File: config.mk
export PLATFORM = asap7
export DESIGN_NAME = bist_march_ctrl
export DESIGN_NICKNAME = d
export VERILOG_FILES = /design/src/rtl/bist_march_ctrl.sv
export SDC_FILE = /design/constraint.sdc
export NUM_CORES = 1
export LEC_CHECK = 0
export BUFFER_PORTS_ARGS = -buffer_cell BUFx2_ASAP7_75t_R
export CAP_MARGIN = 0
export CORE_MARGIN = 0.75
export CORE_UTILIZATION = 39
export CORNER = TC
export DETAILED_ROUTE_END_ITERATION = 12
export PLACE_DENSITY_LB_ADDON = 0.1
export SYNTH_ARGS = -nofsm -noshare
export SYNTH_HDL_FRONTEND = slang
export SYNTH_SLANG_ARGS = --single-unit
File: constraint.sdc
# times in ps, capacitances in fF
create_clock -name clk -period 290 [get_ports clk]
set_clock_uncertainty 5 [all_clocks]
set_input_delay 14.5 -clock clk [delete_from_list [all_inputs] [get_ports clk]]
set_output_delay 14.5 -clock clk [all_outputs]
set_load 1 [all_outputs]
File: src/rtl/bist_march_ctrl.sv
// bist_march_ctrl: March C- memory BIST sequencer for a single-port SRAM.
// It walks the six March C- elements over words 0..DEPTH-1 and checks each
// read one cycle after it is issued. It reports busy/done/fail and captures
// the first failing address and element.
//
// Build option: define BIST_DIAG_EN to keep running after a mismatch and
// count mismatches in err_cnt_o. The default build stops at the first fail.
//
// Ports:
//   clk, rst_n     clock (rising edge), async active-low reset
//   start_i        request a test; sampled in IDLE or DONE only
//   busy_o/done_o  test in progress / finished (done held until next start)
//   fail_o         at least one mismatch seen
//   fail_addr_o    address of first mismatch
//   fail_elem_o    March element (0..5) of first mismatch
//   err_cnt_o      saturating mismatch count (BIST_DIAG_EN only, else 0)
//   mem_en_o, mem_we_o, mem_addr_o, mem_wdata_o   SRAM request
//   mem_rdata_i    SRAM read data, valid the cycle after a read strobe
//
// state | meaning
// IDLE  | waiting for start after reset
// RUN   | issuing one SRAM operation per cycle
// DRAIN | last read in flight, its compare is consumed here
// DONE  | finished, results held, start accepted
module bist_march_ctrl #(
    parameter int ADDR_W = 4,
    parameter int DATA_W = 8,
    parameter int DEPTH  = 16,
    parameter int ERR_W  = 8
) (
    input  logic              clk,
    input  logic              rst_n,
    input  logic              start_i,
    output logic              busy_o,
    output logic              done_o,
    output logic              fail_o,
    output logic [ADDR_W-1:0] fail_addr_o,
    output logic [2:0]        fail_elem_o,
    output logic [ERR_W-1:0]  err_cnt_o,
    output logic              mem_en_o,
    output logic              mem_we_o,
    output logic [ADDR_W-1:0] mem_addr_o,
    output logic [DATA_W-1:0] mem_wdata_o,
    input  logic [DATA_W-1:0] mem_rdata_i
);

    localparam logic [ADDR_W-1:0] LAST_ADDR = ADDR_W'(DEPTH - 1);

    typedef enum logic [1:0] {S_IDLE, S_RUN, S_DRAIN, S_DONE} state_t;

    state_t              state_q, state_d;
    logic [2:0]          elem_q, elem_d;
    logic [ADDR_W-1:0]   addr_q, addr_d;
    logic                phase_q, phase_d;   // 0 = read half, 1 = write half

    logic                rd_vld_q;
    logic [DATA_W-1:0]   exp_q;
    logic [2:0]          rd_elem_q;
    logic [ADDR_W-1:0]   rd_addr_q;

    logic                fail_q;
    logic [ADDR_W-1:0]   fail_addr_q;
    logic [2:0]          fail_elem_q;

    logic single_op, is_read, down, rd_ones, wr_ones;
    logic addr_end, last_op, start_ok, in_test, mismatch;

    // element decode: M0 w0 and M5 r0 are single-op, the rest are read+write
    assign single_op = (elem_q == 3'd0) || (elem_q == 3'd5);
    assign is_read   = (elem_q == 3'd5) || ((elem_q != 3'd0) && !phase_q);
    assign down      = (elem_q >= 3'd3);
    assign rd_ones   = (elem_q == 3'd2) || (elem_q == 3'd4);
    assign wr_ones   = (elem_q == 3'd1) || (elem_q == 3'd3);
    assign addr_end  = down ? (addr_q == '0) : (addr_q == LAST_ADDR);
    assign last_op   = (elem_q == 3'd5) && addr_end;
    assign start_ok  = start_i && ((state_q == S_IDLE) || (state_q == S_DONE));
    assign in_test   = (state_q == S_RUN) || (state_q == S_DRAIN);
    // a compare left over from an aborted run lands in DONE and is ignored
    assign mismatch  = rd_vld_q && in_test && (mem_rdata_i != exp_q);

    // state register
    always_ff @(posedge clk or negedge rst_n) begin
        if (!rst_n) state_q <= S_IDLE;
        else        state_q <= state_d;
    end

    // next-state logic
    always_comb begin
        state_d = state_q;
        unique case (state_q)
            S_IDLE:  if (start_i) state_d = S_RUN;
            S_RUN: begin
`ifdef BIST_DIAG_EN
                if (last_op) state_d = S_DRAIN;
`else
                if (mismatch)     state_d = S_DONE;
                else if (last_op) state_d = S_DRAIN;
`endif
            end
            S_DRAIN: state_d = S_DONE;
            S_DONE:  if (start_i) state_d = S_RUN;
            default: state_d = S_IDLE;
        endcase
    end

    // output logic
    always_comb begin
        busy_o      = in_test;
        done_o      = (state_q == S_DONE);
        mem_en_o    = (state_q == S_RUN);
        mem_we_o    = (state_q == S_RUN) && !is_read;
        mem_addr_o  = (state_q == S_RUN) ? addr_q : '0;
        mem_wdata_o = ((state_q == S_RUN) && !is_read && wr_ones) ? '1 : '0;
        fail_o      = fail_q;
        fail_addr_o = fail_addr_q;
        fail_elem_o = fail_elem_q;
    end

    // operation sequencer: phase within address, address within element
    always_comb begin
        elem_d  = elem_q;
        addr_d  = addr_q;
        phase_d = phase_q;
        if (start_ok) begin
            elem_d  = 3'd0;
            addr_d  = '0;
            phase_d = 1'b0;
        end else if (state_q == S_RUN) begin
            if (!single_op && !phase_q) begin
                phase_d = 1'b1;
            end else begin
                phase_d = 1'b0;
                if (!addr_end) begin
                    addr_d = down ? (addr_q - 1'b1) : (addr_q + 1'b1);
                end else if (elem_q != 3'd5) begin
                    elem_d = elem_q + 3'd1;
                    // M0..M2 ascend, M3..M5 descend from the top word
                    addr_d = (elem_q >= 3'd2) ? LAST_ADDR : '0;
                end
            end
        end
    end

    always_ff @(posedge clk or negedge rst_n) begin
        if (!rst_n) begin
            elem_q    <= '0;
            addr_q    <= '0;
            phase_q   <= 1'b0;
            rd_vld_q  <= 1'b0;
            exp_q     <= '0;
            rd_elem_q <= '0;
            rd_addr_q <= '0;
        end else begin
            elem_q    <= elem_d;
            addr_q    <= addr_d;
            phase_q   <= phase_d;
            rd_vld_q  <= (state_q == S_RUN) && is_read;
            exp_q     <= rd_ones ? '1 : '0;
            rd_elem_q <= elem_q;
            rd_addr_q <= addr_q;
        end
    end

    always_ff @(posedge clk or negedge rst_n) begin
        if (!rst_n) begin
            fail_q      <= 1'b0;
            fail_addr_q <= '0;
            fail_elem_q <= '0;
        end else if (start_ok) begin
            fail_q      <= 1'b0;
            fail_addr_q <= '0;
            fail_elem_q <= '0;
        end else if (mismatch && !fail_q) begin
            fail_q      <= 1'b1;
            fail_addr_q <= rd_addr_q;
            fail_elem_q <= rd_elem_q;
        end
    end

`ifdef BIST_DIAG_EN
    logic [ERR_W-1:0] err_cnt_q;

    always_ff @(posedge clk or negedge rst_n) begin
        if (!rst_n)                          err_cnt_q <= '0;
        else if (start_ok)                   err_cnt_q <= '0;
        else if (mismatch && (err_cnt_q != '1)) err_cnt_q <= err_cnt_q + 1'b1;
    end

    assign err_cnt_o = err_cnt_q;
`else
    assign err_cnt_o = '0;
`endif

endmodule

After elaboration in Yosys (flattened, before gate mapping)
Cells that the tools add are included.

storage, ports and cells
  input bits = 11
  memories kept = 0
  bits in latches = 0
  memory bits (writable) = 0
  register bits = 34
  ROM bits = 0
  output and inout bits = 32

cells by class
  add/subtract/negate cells = 3
  divide/modulo/power cells = 0
  mux-type cells = 29
  equality and inequality tests = 15
  shift-type cells = 0
  multiply operators = 0
  order comparisons = 2
  reduce and logical (&&, ||, !) cells = 32
  bitwise operators = 0

operator list
  cell                   count
  $mux W4                10
  $mux W3                7
  $mux W8                2
  $logic_and A1 B1 Y1    10
  $ne A8 B8 Y1           1
  $reduce_bool A2 Y1     4
  $eq A3 B2 Y1 const B   2
  $eq A3 B3 Y1 const B   2
  $ge A3 B2 Y1 const B   2
  $logic_or A1 B1 Y1     6
  $mux W1                6
  $mux W2                3
  $ne A3 B1 Y1 const B   2
  $pmux W2 S3            1
  $add A4 B1 Y4 const B  1
  $eq A2 B2 Y1 const B   2
  $eq A4 B4 Y1 const B   1
  $logic_not A1 Y1       4
  $logic_not A4 Y1       1
  $reduce_and A4 Y1      1
  $sub A4 B1 Y4 const B  1
  $add A3 B1 Y3 const B  1
  $eq A3 B1 Y1 const B   1
  $logic_not A3 Y1       1
  other kinds (9)        9

Longest topological paths before layout
Gate-level depths: netlist (run 1).

  word-level depth = 7
  depth in mapped cells = 7
  mapped depth without buffers = 6

Worst setup path before layout (run 1)
OpenSTA, ideal clock, no wires.

  path type = reg2reg
  start = register elem_q[2]
  end = register elem_q[2]
  cell stages (with the launch flop) = 7
  clock period less this slack = 281.7 ps
  required time = 264.4 ps
  arrival time = 256.1 ps
  path buffers = 1
  setup slack = 8.3 ps
  library setup time = 20.6 ps
  path through = DFFASRHQNx1 -> BUFx6f -> OAI21x1 -> OR5x1 -> AO221x2 -> OAI21x1 -> AND3x2

between the ends
  word-level cells in the longest chain between the ends = 6
  elaborated cells between the ends (all ways) = 18

RTL lines
  element                                         line      RTL
  from (decl)                                     52        logic [2:0] elem_q, elem_d;
  from (signal assigned)                          154       elem_q <= elem_d;
  $add A3 B1 Y3, or another cell as far along     136       elem_d = elem_q + 3'd1;
  $mux W3 or $logic_or A1 B1 Y1 (tied branches)   135, 69
  $mux W3 or $logic_not A1 Y1 (tied branches)     133, 129
  $mux W3 or $logic_and A1 B1 Y1 (tied branches)  129       if (!single_op && !phase_q) begin
  $mux W3 or $ne A2 B2 Y1 (tied branches)         -
  $mux W3 or $reduce_and A4 Y1 (tied branches)    -

Parallel ways exist; a longest one is shown, timed or not. The select of a mux whose other input is x is not followed.
A chain may end at the register's enable or synchronous reset.

Final worst setup path (run 1)
  start = register elem_q[2]
  end = register addr_q[2]

between the ends
  word-level cells in the longest chain between the ends = 7
  elaborated cells between the ends (all ways) = 19

RTL lines
  element               line  RTL
  $ge A3 B2 Y1          138   addr_d = (elem_q >= 3'd2) ? LAST_ADDR : '0;
  $mux W4               138
  $mux W4               135   end else if (elem_q != 3'd5) begin
  $mux W4               133   if (!addr_end) begin
  $mux W4               129
  $mux W4               128   end else if (state_q == S_RUN) begin
  $mux W4               124   if (start_ok) begin
  to (signal assigned)  155   addr_q <= addr_d;
  to (decl)             53    logic [ADDR_W-1:0] addr_q, addr_d;

Parallel ways exist; a longest one is shown, timed or not. The select of a mux whose other input is x is not followed.

==> impl_metrics.tcl, run 1 <==
set metrics [dict create \
    clockRootBuffer "BUFx2" \
    clock-sinks 27 \
    place_congestion 0.550 \
    yosysSeqAreaShare_pct 44.0 \
    synth_top_area_cell "DFFASRHQNx1" \
    pwr-share-clk_pct 10.3 \
    die_area_sq_um 85.0 \
    die_w_um 9.22 \
    seqPwrFrac_pct 37.5 \
    start_util_pct 40.1 \
    endpoint_kind "flip-flop" \
    rows 28 \
    gr-usage-all-layers_pct 6.39 \
    drc 0 \
    holdWs_ps -2.69 \
    hold_violations 4 \
    grt_pass1_wl_um 718 \
    leakagePower_nw 21.1 \
    min_path_type "in2async" \
    drive_gt1_share_pct 37.0 \
    core_area_sq_um 58.0 \
    final_util_pct 49.6 \
    first_global_vias 1638 \
    arrival_ps 313 \
    finalNetCount 243 \
    power.density_nw_per_um2 15500 \
    syn_inst 165 \
    slew_headroom_pct 60.8 \
    critPathKind "reg2reg" \
    period_needed_ps 281 \
    violations "negative hold slack" \
    gr-total-overflow 0 \
    grt_max_degree 28 \
    wl_um 422 \
    worst_slack_ps 8.79 \
    clk_path_buf_depth 2 \
    dpl_cell_area_sq_um 27.8 \
    syn2layout_area_growth_pct 23.7 \
    p_int_w 0.000272 \
    ys_types 32 \
    cts_tree "built" \
    avgSynthCellArea_sq_um 0.141 \
    io_pins 43 \
    avgViaCountPerCell 5.95 \
    hpwl_um 331 \
    final_cell_mix "BUFx2, DFFASRHQNx1, TIEHIx1" \
    critPathLaunchType "flip-flop" \
    cap_violations 0 \
    ant_nets 0 \
    yosysWarnings 1 \
    h-tree-depth 1 \
    final_area_sq_um 28.8 \
    p_comb_share_pct 52.3 \
    slew_viol_final 0 \
    synth_area_leaders "DFFASRHQNx1, BUFx2, OAI21x1, AO221x1, INVx1" \
    synth_top_area_share_pct 44.0 \
    antenna_cells 0 \
    switching_share_pct 39.2 \
    cts_inserted_buffers 3 \
    power.switching_w 0.000175 \
    clk_pin_slew_ps 44 \
    vias 1703 \
    worst_pin_slew_ps 126 \
    first_pass_iters 4 \
    crit_fanout 5 \
    clkLatencyLatePin_ps 50 \
    drt-wirelength-per-cell_um 1.48 \
    port_buffers 34 \
    place_ws_ps 14.1 \
    finalCritPeriodShare_pct 97.0 \
    synth-seq-cells 27 \
    setup_violations 0 \
    syn_area_sq_um 23.3 \
    cp.required_ps 322 \
    total_power_w 0.000447 \
    drtIter0Drc 49 \
    peakVddDrop_mv 2.84 \
    status "complete, but fails checks" \
    layout_commonest_cell "BUFx2" \
    fmax_ghz 3.56 \
    chipHeight_um 9.22 \
]
power groups by stage:
stage / Sequential, W / Clock, W / Combinational, W
floorplan: 0.000160 / 0 / 0.000184
global placement: 0.000171 / 0 / 0.000227
detailed placement: 0.000171 / 0 / 0.000228
CTS: 0.000167 / 0.0000472 / 0.000229
global route: 0.000170 / 0.0000505 / 0.000249
finish: 0.000168 / 0.0000459 / 0.000234
stage by stage:
stage               TNS (ps)  hold WS (ps)  instances
detailed placement         0          33.9        275
global placement           0          33.2        275
floorplan                  0         -11.7        198
finish                     0         -2.69        286
global route           -1.15         0.405        286
CTS                        0          1.62        283
worst paths after layout:
check / start / end / slack (ps) / depth (start not counted)
setup reg to reg: elem_q[2] / addr_q[2] / 9 / 8
hold / removal: rst_n / addr_q[0] / -3 / 3
hold reg to reg: rd_elem_q[1] / fail_elem_o[1] / 43 / 1
max in group asynchronous: rst_n / elem_q[1] / 247 / 3
min in group clk: start_i / state_q[1] / 9 / 4
setup / recovery: elem_q[2] / addr_q[2] / 9 / 8
cell usage after synthesis (all sizes together):
cell type  count
AND2           5
AND3           7
AND4           1
AO21          10
AO221          8
AOI21          2
BUF           22
DFFASRHQN     27
FA             1
INV           24
NAND2         10
NAND3          3
NOR2           3
OA21           4
OA211          7
OAI21         11
OR2            3
OR3            2
OR4            4
OR5            3
TIEHI          1
TIELO          1
XNOR2          5
XOR2           1
layer usage:
metal	routed length [um]	vias up	part of all wire [%]	GRT usage (%)
M1	-	633	-	-
M2	155	943	37	13.9
M3	209	103	50	12.7
M4	35	24	8.3	1.86
M5	21	0	5.0	2.74
M6	0	0	0	0
M7	0	-	0	0
final cells by class:
cell class	instances	area, sq um
clock buffer	4	0.292
fill	333	29.2
multi-input combinational	90	10.0
inverter	24	1.08
tie	35	1.53
sequential	27	10.2
timing repair buffer	50	3.95
tap	56	1.63
critical path, stage by stage, from the launching register on:
cell and delay (ps):
DFFASRHQNx1 68, BUFx3 22, OAI21x1 14, BUFx6f 24, FAx1 23, XNOR2x2 42, XNOR2x2 28, OA211x2 24
AO21x1 15
logic make-up after synthesis:
family | count (synthesis) | synth area share, %
buf+inv | 46 | 12.4
compound gates | 42 | 20.6
simple gates | 41 | 17.5
flops | 27 | 44.0
xor+xnor | 6 | 4.20
other cells | 2 | 0.376
fa+ha+maj | 1 | 0.878
state kept, by name (all words and copies together), names as in the netlist, 2 cells and up:
name         cells
addr_q           4
elem_q           3
fail_addr_o      4
fail_elem_o      3
rd_addr_q        4
rd_elem_q        3
state_q          2
what timing repair did:
| item | CTS | global route |
|---|---|---|
| gates cloned | 0 | 0 |
| pin swaps | 0 | 3 |
| resized for setup | 0 | 2 |
| hold endpoints to repair | 28 | 0 |
| endpoints found under the setup margin | 8 | 9 |
| hold buffers | 3 | 0 |
| setup buffers | 1 | 3 |
Power figures use the tool's default switching activity.
==> run 2, diff against run 1 <==
- CTS_BUF_LIST: unset -> BUFx16f_ASAP7_75t_R
==> impl_metrics.tcl, run 2 (synthesis results as in run 1) <==
set metrics [dict create \
    fmax_ghz 3.61 \
    min_path_type "in2async" \
    wl_m3_um 205 \
    dp_cells 275 \
    clk_pin_slew_ps 12 \
    worst_pin_slew_ps 120 \
    clkLatencyLatePin_ps 37 \
    vias 1662 \
    regToRegSetupSlack_ps 13 \
    die_area_sq_um 85.0 \
    multi_input_area_sq_um 10.0 \
    seq_area_sq_um 10.2 \
    cts_tree "built" \
    core_area_sq_um 58.0 \
    status "complete, no violations" \
    route.layer.m2.wl_um 154 \
    hold_violations 0 \
    final_cell_mix "BUFx2, DFFASRHQNx1, TIEHIx1" \
    finalCritPeriodShare_pct 95.5 \
    instances_no_fill 280 \
    h-tree-depth 1 \
    fin_setup_tns_ps 0 \
    cts_inserted_buffers 3 \
    hpwl_um 331 \
    period_needed_ps 277 \
    setup_violations 0 \
    endpoint_kind "flip-flop" \
    die_w_um 9.22 \
    io_pins 43 \
    grt_pass1_wl_um 715 \
    r2r_cells 6 \
    arrival_ps 291 \
    cap_violations 0 \
    drt-wirelength-per-cell_um 1.49 \
    leakagePower_nw 21.3 \
    power.density_nw_per_um2 17600 \
    gr-total-overflow 0 \
    wl_um 416 \
    critPathKind "reg2reg" \
    crit_fanout 7 \
    rsz0062_at_grt "false" \
    gr-usage-all-layers_pct 6.40 \
    rr_endpoint "addr_q[3]" \
    port_buffers 34 \
    final_area_sq_um 28.9 \
    drc 0 \
    first_global_vias 1631 \
    syn2layout_area_growth_pct 24.3 \
    clk_path_buf_depth 2 \
    clockRootBuffer "BUFx16f" \
    clock-sinks 27 \
    slew_headroom_pct 62.4 \
    antenna_cells 0 \
    dpl_cell_area_sq_um 27.8 \
    postCtsSetupBuffers 0 \
    start_util_pct 40.1 \
    peakVddDrop_mv 4.21 \
    r2r_start "elem_q[2]" \
    drive_gt1_share_pct 34.4 \
    chipHeight_um 9.22 \
    drtIter0Drc 40 \
    slew_viol_final 0 \
    ant_nets 0 \
    first_pass_iters 4 \
    finalNetCount 237 \
    fillers 328 \
    layout_commonest_cell "BUFx2" \
    place_congestion 0.550 \
    avgViaCountPerCell 5.94 \
    route.m4.wl_um 33 \
    rows 28 \
    critPathLaunchType "flip-flop" \
    grt_max_degree 28 \
    cp.required_ps 304 \
    final_util_pct 49.9 \
]
[run 2: cell types whose count changed in the layout (fill, tap and decap cells not counted)]
cell / before / now
BUFx3: 11 / 8
BUFx2: 41 / 35
INVx1: 22 / 24
BUFx16f: 0 / 3
BUFx6f: 2 / 1
INVx2: 2 / 1
[run 2: final cells by class]
| type | instances | area share (%) |
|---|---|---|
| clock inverter | 1 | 0.151 |
| tie | 35 | 5.30 |
| inverter | 24 | 3.68 |
| multi-input combinational | 90 | 34.7 |
| clock buffer | 3 | 3.33 |
| sequential | 27 | 35.4 |
| tap | 56 | 5.65 |
| timing repair buffer | 44 | 11.7 |
[run 2: how the worst max path moves through the flow]
stage	to	from
floorplan	elem_q[2]	elem_q[2]
global placement	addr_q[3]	elem_q[2]
detailed placement	addr_q[3]	elem_q[2]
CTS	addr_q[3]	elem_q[2]
global route	mem_wdata_o[6]	state_q[0]
finish	addr_q[3]	elem_q[2]
[run 2: power breakdown]
group          internal, W  switching [W]  total (W)  leakage [nW]
combinational     0.000118       0.000110   0.000228          15.5
sequential        0.000137      0.0000321   0.000169          4.23
clock            0.0000725      0.0000381   0.000111          1.56
[run 2: routing by layer]
metal	share of wire, %	vias up	global-route usage (%)
M7	0	-	0
M6	0	0	0
M5	5.5	0	2.89
M4	7.9	25	1.81
M3	49	98	12.8
M2	37	918	13.8
M1	-	621	-
[run 2: timing repair]
item                      in CTS  in global routing
hold endpoints to repair      27                  0
hold buffers                   1                  0
gates resized for setup        0                  0
[run 2: worst max-delay path: stages (launching register included)]
cell and delay (ps):
DFFASRHQNx1 62, BUFx3 31, XNOR2x2 37, AO21x1 24, OA211x2 46, OA211x2 41
NOR2x1 12
[run 2: stage by stage]
stage | total power (W) | setup slack, ps | hold WS [ps]
after global routing | 0.000530 | 2.44 | 8.36
after global placement | 0.000397 | 15.5 | 33.2
after detailed placement | 0.000399 | 14.1 | 33.9
final | 0.000508 | 13.2 | 4.51
after floorplan | 0.000344 | 8.31 | -11.7
after CTS | 0.000509 | 14.6 | 8.31
==> run 3, diff against run 2 <==
- CORE_UTILIZATION: 39 -> 49
- clock period: 290 -> 240 ps (I/O delays scaled with it)
==> impl_metrics.tcl, run 3 (synthesis results as in run 1) <==
set metrics [dict create \
    critPathLaunchType "flip-flop" \
    use_m4_pct 1.62 \
    arrival_ps 280 \
    ant_nets 0 \
    core_area_sq_um 46.3 \
    fmax_ghz 3.77 \
    h-tree-depth 1 \
    status "complete, but fails checks" \
    seq_area_sq_um 10.2 \
    drive_gt1_share_pct 45.6 \
    drtIter0Drc 53 \
    cp.required_ps 255 \
    cts_tree "built" \
    clk_path_buf_depth 2 \
    crit_fanout 6 \
    grt.m2_usage_pct 15.6 \
    peakVddDrop_mv 5.68 \
    total_power_w 0.000676 \
    avgViaCountPerCell 6.03 \
    min_path_type "in2async" \
    route.layer.m2.wl_um 140 \
    gr-usage-m3_pct 19.3 \
    io_pins 43 \
    clk_pin_slew_ps 12 \
    port_buffers 34 \
    route.m4.wl_um 34 \
    wl_um 463 \
    final_util_pct 69.4 \
    r2r_start "elem_q[2]" \
    worst_pin_slew_ps 123 \
    fillers 265 \
    setup_violations 17 \
    chipHeight_um 8.39 \
    first_global_vias 1779 \
    cts_inserted_buffers 3 \
    finalCritPeriodShare_pct 111 \
    wl_m3_um 253 \
    clockRootBuffer "BUFx16f" \
    power.density_nw_per_um2 21100 \
    cap_violations 0 \
    place_congestion 0.537 \
    endpoint_kind "flip-flop" \
    top_usage_layer "M3" \
    start_util_pct 50.2 \
    finalNetCount 265 \
    multi_input_area_sq_um 10.5 \
    clkLatencyLatePin_ps 37 \
    regToRegSetupSlack_ps -25 \
    grt_pass1_wl_um 750 \
    rsz0062_at_grt "true" \
    die_area_sq_um 70.4 \
    final_cell_mix "BUFx3, DFFASRHQNx1, TIEHIx1" \
    violations "negative setup slack" \
    drc 0 \
    rr_endpoint "addr_q[3]" \
    slew_viol_final 0 \
    period_needed_ps 265 \
    vias 1821 \
    rows 25 \
    first_pass_iters 4 \
    gr-usage-all-layers_pct 8.44 \
    hold_violations 0 \
    die_w_um 8.39 \
    r2r_cells 6 \
    layout_commonest_cell "BUFx3" \
    syn2layout_area_growth_pct 38.1 \
    antenna_cells 0 \
    drt-wirelength-per-cell_um 1.53 \
    gr-total-overflow 0 \
    grt_max_degree 28 \
    worst_slack_ps -25.3 \
    clock-sinks 27 \
    critPathKind "reg2reg" \
    startpoint "elem_q[2]" \
    leakagePower_nw 28.1 \
    hpwl_um 354 \
    slew_headroom_pct 61.5 \
]
==> run 3: changes by cell type in the layout (fill, tap and decap cells not counted), sizes merged <==
cell	change
BUF	+27
OA211	+1
==> run 3: worst max path at each step <==
stage,end,slack (ps),cells after the start
final,addr_q[3],-25,6
after global routing,addr_q[3],-31,6
after CTS,addr_q[2],-23,6
after detailed placement,addr_q[3],-34,6
after global placement,addr_q[3],-29,6
after floorplan,elem_q[2],-36,6
==> run 3: stage by stage <==
stage	setup TNS [ps]	area, sq um	setup WS [ps]	hold slack [ps]	std cells
2_1_floorplan	-382	24.9	-35.6	-14.2	198
3_3_place_gp	-225	29.5	-29.3	30.1	289
3_5_place_dp	-265	29.5	-33.5	30.4	289
4_1_cts	-280	31.3	-22.9	4.71	300
5_1_grt	-398	32.1	-30.7	4.37	302
6_report	-282	32.1	-25.3	0.774	302
==> run 3: layer usage <==
layer	part of all wire, %	up-vias
M1	-	679
M2	30	997
M3	55	110
M4	7.3	35
M5	7.6	0
M6	0	0
M7	0	-
==> run 3: critical path: stages, from the launching register on <==
cell	delay, ps
DFFASRHQNx1	62
BUFx3	27
XNOR2x2	35
AO21x1	23
OA211x2	44
OA211x2	40
NOR2x1	12
==> run 3: area by class of cell <==
cell class	instances	share of cell area, %
sequential	27	31.9
timing repair buffer	71	19.3
multi-input combinational	91	32.8
clock buffer	3	3.00
inverter	24	3.59
tie	35	4.77
clock inverter	1	0.182
tap	50	4.54
==> run 3: power by group <==
part / switching [W] / internal (W) / leakage (nW)
Clock: 0.0000473 / 0.0000879 / 1.59
Sequential: 0.0000343 / 0.000166 / 4.23
Combinational: 0.000156 / 0.000185 / 22.3
==> run 3: repair_timing <==
item                       CTS  global route
hold endpoints to repair    27             0
hold buffers                 1             0
pin swaps                    5            13
setup endpoints to repair   24            26
resized for setup           11            16
setup buffers                5             3
gates cloned                 1             0
